===== config.mk =====
export PLATFORM = asap7
export DESIGN_NAME = serv_uart_rx_wb
export DESIGN_NICKNAME = d
export VERILOG_FILES = /design/src/rtl/serv_uart_rx_wb.sv
export SDC_FILE = /design/constraint.sdc
export NUM_CORES = 1
export LEC_CHECK = 0
export BUFFER_PORTS_ARGS = -buffer_cell BUFx2_ASAP7_75t_R
export CAP_MARGIN = 20
export CORE_UTILIZATION = 50
export CORNER = TC
export DETAILED_ROUTE_END_ITERATION = 10
export PLACE_DENSITY = 0.77
export SYNTH_ARGS = -nofsm -noshare
export SYNTH_HDL_FRONTEND = slang
export SYNTH_SLANG_ARGS = --single-unit

===== constraint.sdc =====
# times in ps, capacitances in fF
create_clock -name wb_clk_i -period 915 [get_ports wb_clk_i]
set_clock_uncertainty 10 [all_clocks]
set_input_delay 91.5 -clock wb_clk_i [delete_from_list [all_inputs] [get_ports wb_clk_i]]
set_output_delay 91.5 -clock wb_clk_i [all_outputs]
set_load 5 [all_outputs]

===== src/rtl/serv_uart_rx_wb.sv =====
// Wishbone-readable 8N1 UART receiver with a small receive FIFO.
// Define SERV_RX_IRQ_EN to enable irq_o and the STATUS irq_en bit.
module serv_uart_rx_wb #(
    parameter int unsigned DIV_RESET  = 217,
    parameter int unsigned FIFO_DEPTH = 8
) (
    input  logic        wb_clk_i,
    input  logic        wb_rst_i,
    input  logic        wbs_cyc_i,
    input  logic        wbs_stb_i,
    input  logic        wbs_we_i,
    input  logic [3:0]  wbs_sel_i,
    input  logic [31:0] wbs_adr_i,
    input  logic [31:0] wbs_dat_i,
    output logic [31:0] wbs_dat_o,
    output logic        wbs_ack_o,
    input  logic        rx_i,
    output logic        irq_o
);
    localparam int AW = $clog2(FIFO_DEPTH);
    localparam logic [AW:0] FULL_CNT = (AW+1)'(FIFO_DEPTH);
    localparam logic [AW:0] ONE_CNT  = (AW+1)'(1);

    localparam logic [2:0] S_IDLE  = 3'd0;
    localparam logic [2:0] S_START = 3'd1;
    localparam logic [2:0] S_DATA  = 3'd2;
    localparam logic [2:0] S_STOP  = 3'd3;
    localparam logic [2:0] S_WAIT  = 3'd4;

    logic        rx_s1_q, rx_s2_q, rxs;
    logic [2:0]  st_q, st_d;
    logic [15:0] cnt_q, cnt_d;
    logic [2:0]  idx_q, idx_d;
    logic [7:0]  sh_q, sh_d;
    logic [15:0] div_q, div_d;
    logic        push, ferr_set;

    logic [7:0]  mem_q [FIFO_DEPTH];
    logic [AW-1:0] wp_q, wp_d, rp_q, rp_d;
    logic [AW:0] count_q, count_d;
    logic        ovr_q, ovr_d, ferr_q, ferr_d;
    logic        ack_q, ack_d;
    logic [31:0] dat_q, dat_d, rdata;
    logic        req, rd, wr, pop, do_push, full, not_empty, irq_en;
    logic [1:0]  reg_sel;

    assign rxs       = rx_s2_q;
    assign full      = (count_q == FULL_CNT);
    assign not_empty = (count_q != '0);
    assign req       = wbs_cyc_i & wbs_stb_i & ~ack_q;
    assign rd        = req & ~wbs_we_i;
    assign wr        = req & wbs_we_i;
    assign reg_sel   = wbs_adr_i[3:2];
    assign pop       = rd & (reg_sel == 2'd0) & not_empty;
    // A push into a full FIFO still lands if a pop frees the slot this cycle.
    assign do_push   = push & (~full | pop);

    always_comb begin
        st_d     = st_q;
        cnt_d    = cnt_q;
        idx_d    = idx_q;
        sh_d     = sh_q;
        push     = 1'b0;
        ferr_set = 1'b0;
        unique case (st_q)
            S_IDLE: if (!rxs) begin
                cnt_d = {1'b0, div_q[15:1]};
                st_d  = S_START;
            end
            S_START: if (cnt_q == '0) begin
                if (rxs) begin
                    st_d = S_IDLE;
                end else begin
                    cnt_d = div_q - 16'd1;
                    idx_d = 3'd0;
                    st_d  = S_DATA;
                end
            end else begin
                cnt_d = cnt_q - 16'd1;
            end
            S_DATA: if (cnt_q == '0) begin
                sh_d  = {rxs, sh_q[7:1]};
                cnt_d = div_q - 16'd1;
                idx_d = idx_q + 3'd1;
                if (idx_q == 3'd7) st_d = S_STOP;
            end else begin
                cnt_d = cnt_q - 16'd1;
            end
            S_STOP: if (cnt_q == '0) begin
                if (rxs) begin
                    push = 1'b1;
                    st_d = S_IDLE;
                end else begin
                    ferr_set = 1'b1;
                    st_d     = S_WAIT;
                end
            end else begin
                cnt_d = cnt_q - 16'd1;
            end
            S_WAIT: if (rxs) st_d = S_IDLE;
            default: st_d = S_IDLE;
        endcase
    end

    always_comb begin
        div_d = div_q;
        if (wr && reg_sel == 2'd2) begin
            if (wbs_sel_i[0]) div_d[7:0]  = wbs_dat_i[7:0];
            if (wbs_sel_i[1]) div_d[15:8] = wbs_dat_i[15:8];
            if (div_d < 16'd4) div_d = 16'd4;
        end
    end

    always_comb begin
        wp_d    = do_push ? wp_q + AW'(1) : wp_q;
        rp_d    = pop ? rp_q + AW'(1) : rp_q;
        count_d = count_q;
        if (do_push && !pop) count_d = count_q + ONE_CNT;
        else if (pop && !do_push) count_d = count_q - ONE_CNT;
        ovr_d  = ovr_q;
        ferr_d = ferr_q;
        if (wr && reg_sel == 2'd1) begin
            if (wbs_dat_i[2]) ovr_d  = 1'b0;
            if (wbs_dat_i[3]) ferr_d = 1'b0;
        end
        if (push && full && !pop) ovr_d = 1'b1;
        if (ferr_set) ferr_d = 1'b1;
    end

    always_comb begin
        rdata = '0;
        unique case (reg_sel)
            2'd0: rdata = not_empty ? {24'd0, mem_q[rp_q]} : 32'd0;
            2'd1: rdata = {27'd0, irq_en, ferr_q, ovr_q, full, not_empty};
            2'd2: rdata = {16'd0, div_q};
            2'd3: rdata = 32'd0;
        endcase
        ack_d = req;
        dat_d = rd ? rdata : 32'd0;
    end

    always_ff @(posedge wb_clk_i) begin
        if (wb_rst_i) begin
            rx_s1_q <= 1'b1;
            rx_s2_q <= 1'b1;
            st_q    <= S_IDLE;
            cnt_q   <= '0;
            idx_q   <= '0;
            sh_q    <= '0;
            div_q   <= 16'(DIV_RESET);
            wp_q    <= '0;
            rp_q    <= '0;
            count_q <= '0;
            ovr_q   <= 1'b0;
            ferr_q  <= 1'b0;
            ack_q   <= 1'b0;
            dat_q   <= '0;
        end else begin
            rx_s1_q <= rx_i;
            rx_s2_q <= rx_s1_q;
            st_q    <= st_d;
            cnt_q   <= cnt_d;
            idx_q   <= idx_d;
            sh_q    <= sh_d;
            div_q   <= div_d;
            wp_q    <= wp_d;
            rp_q    <= rp_d;
            count_q <= count_d;
            ovr_q   <= ovr_d;
            ferr_q  <= ferr_d;
            ack_q   <= ack_d;
            dat_q   <= dat_d;
        end
    end

    always_ff @(posedge wb_clk_i) begin
        if (do_push) mem_q[wp_q] <= sh_q;
    end

`ifdef SERV_RX_IRQ_EN
    logic irq_en_q, irq_q;
    assign irq_en = irq_en_q;
    assign irq_o  = irq_q;
    always_ff @(posedge wb_clk_i) begin
        if (wb_rst_i) begin
            irq_en_q <= 1'b0;
            irq_q    <= 1'b0;
        end else begin
            if (wr && reg_sel == 2'd1) irq_en_q <= wbs_dat_i[4];
            irq_q <= irq_en_q & (not_empty | ovr_q | ferr_q);
        end
    end
`else
    assign irq_en = 1'b0;
    assign irq_o  = 1'b0;
`endif

    assign wbs_ack_o = ack_q;
    assign wbs_dat_o = dat_q;

    logic unused_bits;
    assign unused_bits = ^{wbs_adr_i[31:4], wbs_adr_i[1:0],
                           wbs_sel_i[3:2], wbs_dat_i[31:16], wbs_dat_i[4]};
endmodule


==> flow_metrics.tcl, run 1 <==
set metrics [dict create \
    cts_setup_buffers 0 \
    synth_flop_cell "DFFHQNx1" \
    syn_area_um2 110.4 \
    ys_ff_latch 144 \
    setup_violations 0 \
    clock.fmax_mhz 2055 \
    synth_cell_types 43 \
    via_per_inst 7.558 \
    routed_wl_mm 2.110 \
    die_x_um 16.86 \
    syn_to_final_growth_pct 7.174 \
    clk-insertion-delay-late_ps 87 \
    post_drt_wl_per_cell_um 2.097 \
    holdCritStartpoint "rx_i" \
    ios 108 \
    root_buffer "BUFx4" \
    power.density_mw_per_mm2 5039 \
    finalSetupTns_ps 0 \
    grt_max_degree 65 \
    yosysTopAreaCell "DFFHQNx1" \
    grt_usage_pct 9.146 \
    drive_gt1_share_pct 32.96 \
    hold_buffers 0 \
    fin_hold_ws_ps 20.81 \
    ys_seq_area_share_pct 38.05 \
    syn_area_per_cell_um2 0.1263 \
    rr_startpoint "cnt_q[8]" \
    ant_nets 0 \
    vdd_drop_max_uv 2103 \
    cts.repair.resized 0 \
    multi_input_area_um2 58.19 \
    path_clk_slew_ps 17 \
    fillers 1061 \
    core_area_um2 215.7 \
    async_reset_ff_share_pct 0 \
    drc_errors 0 \
    seq_area_um2 42.01 \
    dieArea_um2 284.1 \
    min_path_type "input pin to flip-flop" \
    cp_max_fo 19 \
    crit_type "flip-flop to flip-flop" \
    max-slew-margin-rel_pct 31.00 \
    p_leak_nw 116.5 \
    critPathLaunchType "flip-flop" \
    port_buffers 42 \
    hold_viol 0 \
    grt_pass1_wl_mm 3.341 \
    dpl.hpwl_mm 1.517 \
    synth_cells 874 \
    fin_nets 960 \
    status "finished clean" \
    cts_num_sinks 144 \
    grt_pass1_vias 6830 \
    drt_first_pass_iters 4 \
    htree_num_levels 4 \
    synth.area.top_cells "DFFHQNx1 38%, AOI21x1 7.7%, AND2x2 7.4%" \
    drv_cap 0 \
    endpoint_kind "flip-flop" \
    ys_warn_count 1 \
    arrival_ps 545 \
    rsz0062_at_grt "false" \
    drt-initial-drc-count 222 \
    cts_tree "built" \
    period_share_pct 53.18 \
    die_h_um 16.86 \
    start_util_pct 51.16 \
    cts_buffers 17 \
    synth_top_area_share_pct 38.05 \
    vias 7603 \
    num_rows 54 \
    synth_most_common_cell "DFFHQNx1" \
    antenna_cells 0 \
    grt_overflow_total 0 \
    critPathRequiredTime_ps 974 \
    slew_viol_final 0 \
    min_period_ps 486.6 \
    gp_congestion 0.5814 \
    worst_pin_slew_ps 220.8 \
    clock_path_buffers 2 \
    yosys-top-cells-count "144 x DFFHQNx1, 111 x INVx1, 93 x AND2x2" \
    crit_start "cnt_q[8]" \
]
cell usage in the layout (no fill, tap or decap), drive strengths merged, types with 3 or more instances in the layout:
| cell type | instances |
|---|---|
| OAI21 | 6 |
| OR3 | 26 |
| AOI21 | 73 |
| OA21 | 13 |
| INV | 119 |
| NOR2 | 13 |
| AO21 | 46 |
| DFFHQN | 144 |
| OA211 | 58 |
| XNOR2 | 23 |
| AND2 | 93 |
| NAND2 | 60 |
| TIELO | 17 |
| AO222 | 3 |
| AND3 | 36 |
| AND5 | 5 |
| BUF | 66 |
| OR2 | 12 |
| AOI221 | 3 |
| OR4 | 5 |
| OR5 | 10 |
| AO22 | 7 |
| XOR2 | 3 |
| AND4 | 20 |
| AO32 | 18 |
| AO221 | 5 |
| OAI22 | 5 |
final cells by class:
cell class / count / area share, %
tap: 108 / 2.663
tie: 17 / 0.6287
timing repair buffer: 44 / 2.737
clock inverter: 10 / 1.233
inverter: 111 / 4.105
sequential: 144 / 35.52
clock buffer: 22 / 3.920
multi-input combinational: 550 / 49.20
logic make-up (layout without fill, tap and decap cells):
group                      Yosys count  after routing  share of synthesized area (%)
adders and majority gates            1              1                         0.1850
xor gates and xnor gates            26             26                          3.779
buffers and inverters              179            187                          9.182
other                                1             17                        0.03964
and+or+nand+nor                    284            284                          24.06
AOI/OAI and AO/OA                  239            239                          24.71
DFF                                144            144                          38.05
critical path, cell delays in order (launching register included):
cell and delay [ps]:
DFFHQNx1 69, AND4x1 62, AND4x1 107, AND4x2 69, INVx1 15, FAx1 27, INVx1 13, AND5x1 22
AO21x1 23, XNOR2x2 28, AND2x2 19
metal layers:
| layer | global-route usage [%] | routed length [um] | vias to the layer above |
|---|---|---|---|
| M1 | - | - | 2988 |
| M2 | 22.73 | 847 | 4132 |
| M3 | 17.41 | 1004 | 447 |
| M4 | 2.577 | 226 | 36 |
| M5 | 1.865 | 32 | 0 |
| M6 | 0 | 0 | 0 |
| M7 | 0 | 0 | - |
sequential cells by signal, indices dropped and copies added, names as in the netlist, named ones only:
name	cells
rx_s2_q	1
st_q	3
wbs_dat_o	16
mem_q	64
ovr_q	1
sh_q	8
div_q	16
ferr_q	1
count_q	4
cnt_q	16
wp_q	3
rp_q	3
rx_s1_q	1
wbs_ack_o	1
idx_q	3
final timing paths:
| check | endpoint | slack [ps] | cells past startpoint |
|---|---|---|---|
| max reg2reg | count_q[2] | 428 | 10 |
| min reg2reg | rx_s2_q | 32 | 1 |
| min | rx_s1_q | 21 | 2 |
| max | count_q[2] | 428 | 10 |
through the flow:
| stage | area (um2) | power [W] | std cells | setup slack [ps] | util (%) |
|---|---|---|---|---|---|
| floorplan | 111.1 | 0.0003943 | 890 | 519.8 | - |
| global placement | 112.2 | 0.0004044 | 974 | 434.4 | 52.00 |
| detailed placement | 112.2 | 0.0004050 | 974 | 433.3 | 52.00 |
| CTS | 118.3 | 0.0005954 | 1006 | 433.2 | 54.83 |
| global route | 118.3 | 0.0006111 | 1006 | 410.2 | 54.83 |
| finish | 118.3 | 0.0005960 | 1006 | 428.4 | 54.83 |
power by group:
| group | internal [W] | switching, W |
|---|---|---|
| combinational | 0.0000789 | 0.0000907 |
| sequential | 0.000210 | 0.0000217 |
| clock | 0.000112 | 0.0000819 |
No activity file was read; power rests on OpenSTA's default activity.
==> inputs of run 2 (changes only) <==
--- a/config.mk
+++ b/config.mk
@@ -5,6 +5,7 @@
 export SDC_FILE = /design/constraint.sdc
 export NUM_CORES = 1
 export LEC_CHECK = 0
+export ABC_AREA = 1
 export BUFFER_PORTS_ARGS = -buffer_cell BUFx2_ASAP7_75t_R
 export CAP_MARGIN = 20
 export CORE_UTILIZATION = 50
==> constraint.sdc (replaced) <==
# times in ps, capacitances in fF
create_clock -name wb_clk_i -period 510 [get_ports wb_clk_i]
set_clock_uncertainty 10 [all_clocks]
set_input_delay 51 -clock wb_clk_i [delete_from_list [all_inputs] [get_ports wb_clk_i]]
set_output_delay 51 -clock wb_clk_i [all_outputs]
set_load 5 [all_outputs]
==> run 2 against run 1 <==
Compared with the run above:
- sequential power up 70%
- final cell count increased by 9.1%
- synthesized cell count rose by 8.8%
- wire length increased by 4.8%
- first-iteration DRC count is 33% lower
- setup slack worse by 320 ps
- sequential cell count is the same
- sequential share of layout area fell by 1.9 points
- final area rose by 5.5%
- count of clock-buffer cells in the layout is 2 higher
- largest power group unchanged
==> flow_metrics.tcl, run 2 <==
set metrics [dict create \
    grt_usage_pct 9.175 \
    min_path_type "input pin to flip-flop" \
    clk-insertion-delay-late_ps 86 \
    cp_max_fo 13 \
    final_cell_mix "144 x DFFHQNx1, 135 x INVx1, 91 x NAND2x1" \
    die_x_um 17.27 \
    post_drt_wl_per_cell_um 2.015 \
    regMostFlops "mem_q" \
    drive_gt1_share_pct 23.83 \
    endpoint_kind "flip-flop" \
    seq_area_um2 41.99 \
    yosysTopAreaCell "DFFHQNx1" \
    final_common_cell "DFFHQNx1" \
    wl_m2_um 881 \
    rsz0062_at_grt "false" \
    syn_area_per_cell_um2 0.1225 \
    grt_pass1_vias 7136 \
    dpl_worst_slack_ps 115.0 \
    grt_overflow_total 0 \
    rr_worst_depth 11 \
    ys_warn_count 1 \
    worst-path-buf-inv 2 \
    p_leak_nw 119.1 \
    min_period_ps 397.2 \
    fillers 1173 \
    port_buffers 42 \
    p_comb_share_pct 29.3 \
    hold_viol 0 \
    power_frac_clock_pct 34.4 \
    ys_seq_area_share_pct 36.04 \
    critPathLaunchType "flip-flop" \
    start_util_pct 50.61 \
    ant_nets 0 \
    clock.fmax_mhz 2518 \
    crit_path_top_delay_cell "DFFHQNx1" \
    wl_m3_mm 1.067 \
    vdd_drop_max_uv 4094 \
    worst_pin_slew_ps 161.7 \
    hold_depth 3 \
    synth-xor-area-share_pct 2.340 \
    finalSetupTns_ps 0 \
    power_switching_w 0.0003640 \
    clock_path_buffers 2 \
    synth_top_area_share_pct 36.04 \
    async_reset_ff_share_pct 0 \
    syn_area_um2 116.5 \
    core_area_um2 230.2 \
    fin_ws_ps 112.8 \
    switching_share_pct 33.58 \
    yosys.area_share.simple_pct 22.31 \
    multi_input_area_um2 61.45 \
    critPathRequiredTime_ps 570 \
    power.internal_w 0.0007198 \
    cts_buffers 17 \
    path_clk_slew_ps 16 \
    grt_pass1_wl_mm 3.527 \
    highest_layer "M5" \
    gp_congestion 0.5767 \
    drt_first_pass_iters 4 \
    dr_wl_m4_um 206 \
    dieArea_um2 298.1 \
    routed_wl_mm 2.212 \
    grt_max_degree 39 \
    ios 108 \
    critical-path-top-delay-family "simple AND/OR/NAND/NOR gates" \
    fin_nets 1048 \
    cts_num_sinks 144 \
    synth_compound_area_share_pct 27.92 \
    largest_register_ffs 64 \
    slew_viol_final 0 \
    drc_errors 0 \
    via_per_inst 7.147 \
    power.density_mw_per_mm2 8683 \
    drv_cap 0 \
    path_cells "NAND2x2 > NOR2x2 > NAND2x2 > NOR2x2 > BUFx3 > NOR2x1 > NOR2x1 > INVx2 > OAI21x1 > AND3x1 > AOI21x1" \
    vias 7847 \
    ys_ff_latch 144 \
    root_buffer "BUFx4" \
    synth.area.top_cells "DFFHQNx1 36%, NAND2x1 6.8%, OA21x2 6.6%" \
    synth_cells 951 \
    dpl.hpwl_mm 1.586 \
    power_w 0.001084 \
    synth_comb_area_leader "compound AO/OA/AOI/OAI gates" \
    period_share_pct 77.88 \
    synth_flop_cell "DFFHQNx1" \
    drt-initial-drc-count 148 \
    postLayoutCellArea_um2 124.8 \
    setup_violations 0 \
    cts_tree "built" \
    max-slew-margin-rel_pct 49.46 \
    critical_path_depth 11 \
    arrival_ps 458 \
    antenna_cells 0 \
    dpl_cell_area_um2 118.0 \
    synth_most_common_cell "DFFHQNx1" \
    cpPeakStageDelay_ps 70 \
    die_h_um 17.27 \
    pwr-share-seq_pct 36.4 \
    synth_cell_types 39 \
    crit_type "flip-flop to flip-flop" \
    status "finished clean" \
    num_rows 56 \
    yosys-top-cells-count "144 x DFFHQNx1, 135 x INVx1, 91 x NAND2x1" \
    syn_to_final_growth_pct 7.132 \
    synth_adder_area_share_pct 0.1752 \
    htree_num_levels 4 \
]
run 2: repair_timing:
| item | 4_1_cts | 5_1_grt |
|---|---|---|
| resized for setup | 0 | 0 |
| setup buffers | 0 | 0 |
| endpoints found under the hold margin | 3 | 0 |
| hold buffers | 4 | 0 |
run 2: through the flow:
step / util [%] / std cells / hold slack, ps
2_1_floorplan: - / 967 / 35.68
3_3_place_gp: 51.26 / 1062 / 36.14
3_5_place_dp: 51.26 / 1062 / 36.57
4_1_cts: 54.22 / 1098 / 2.677
5_1_grt: 54.22 / 1098 / 0.4486
6_report: 54.22 / 1098 / 3.593
run 2: path summary, 6_finish.rpt:
check / start / end / slack [ps]
max: cnt_q[0] / cnt_q[6] / 113
max reg2reg: cnt_q[0] / cnt_q[6] / 113
min: wbs_cyc_i / wbs_ack_o / 4
min reg2reg: rx_s1_q / rx_s2_q / 32
run 2: kinds of logic after synthesis:
| family | after synthesis |
|---|---|
| compound gates | 303 |
| xor+xnor | 17 |
| fa+ha+maj | 1 |
| buf+inv | 212 |
| flops | 144 |
| other cells | 1 |
| simple gates | 273 |
run 2: power by group through the flow:
stage | logic (W) | clock network (W) | registers (W)
floorplan | 0.000289 | 0 | 0.000402
global placement | 0.000313 | 0 | 0.000405
detailed placement | 0.000315 | 0 | 0.000405
CTS | 0.000316 | 0.000374 | 0.000394
global route | 0.000332 | 0.000385 | 0.000395
finish | 0.000317 | 0.000373 | 0.000394
run 2: final cells by class:
type	instances	share of cell area [%]
clock buffers	24	4.158
clock inverters	8	1.063
inverters	139	4.940
multi-input cells	594	49.23
flip-flops and latches	144	33.64
well taps	112	2.616
tie cells	17	0.5957
repair buffers	60	3.761
run 2: tightest hold or removal path: stages:
cell and delay [ps]:
BUFx2 15, AND3x1 22, AND2x2 23
run 2: per-layer routing:
| metal | GRT usage (%) | up-vias |
|---|---|---|
| M1 | - | 3115 |
| M4 | 2.344 | 55 |
| M7 | 0 | - |
| M2 | 22.02 | 4285 |
| M5 | 2.264 | 0 |
| M6 | 0 | 0 |
| M3 | 18.14 | 392 |
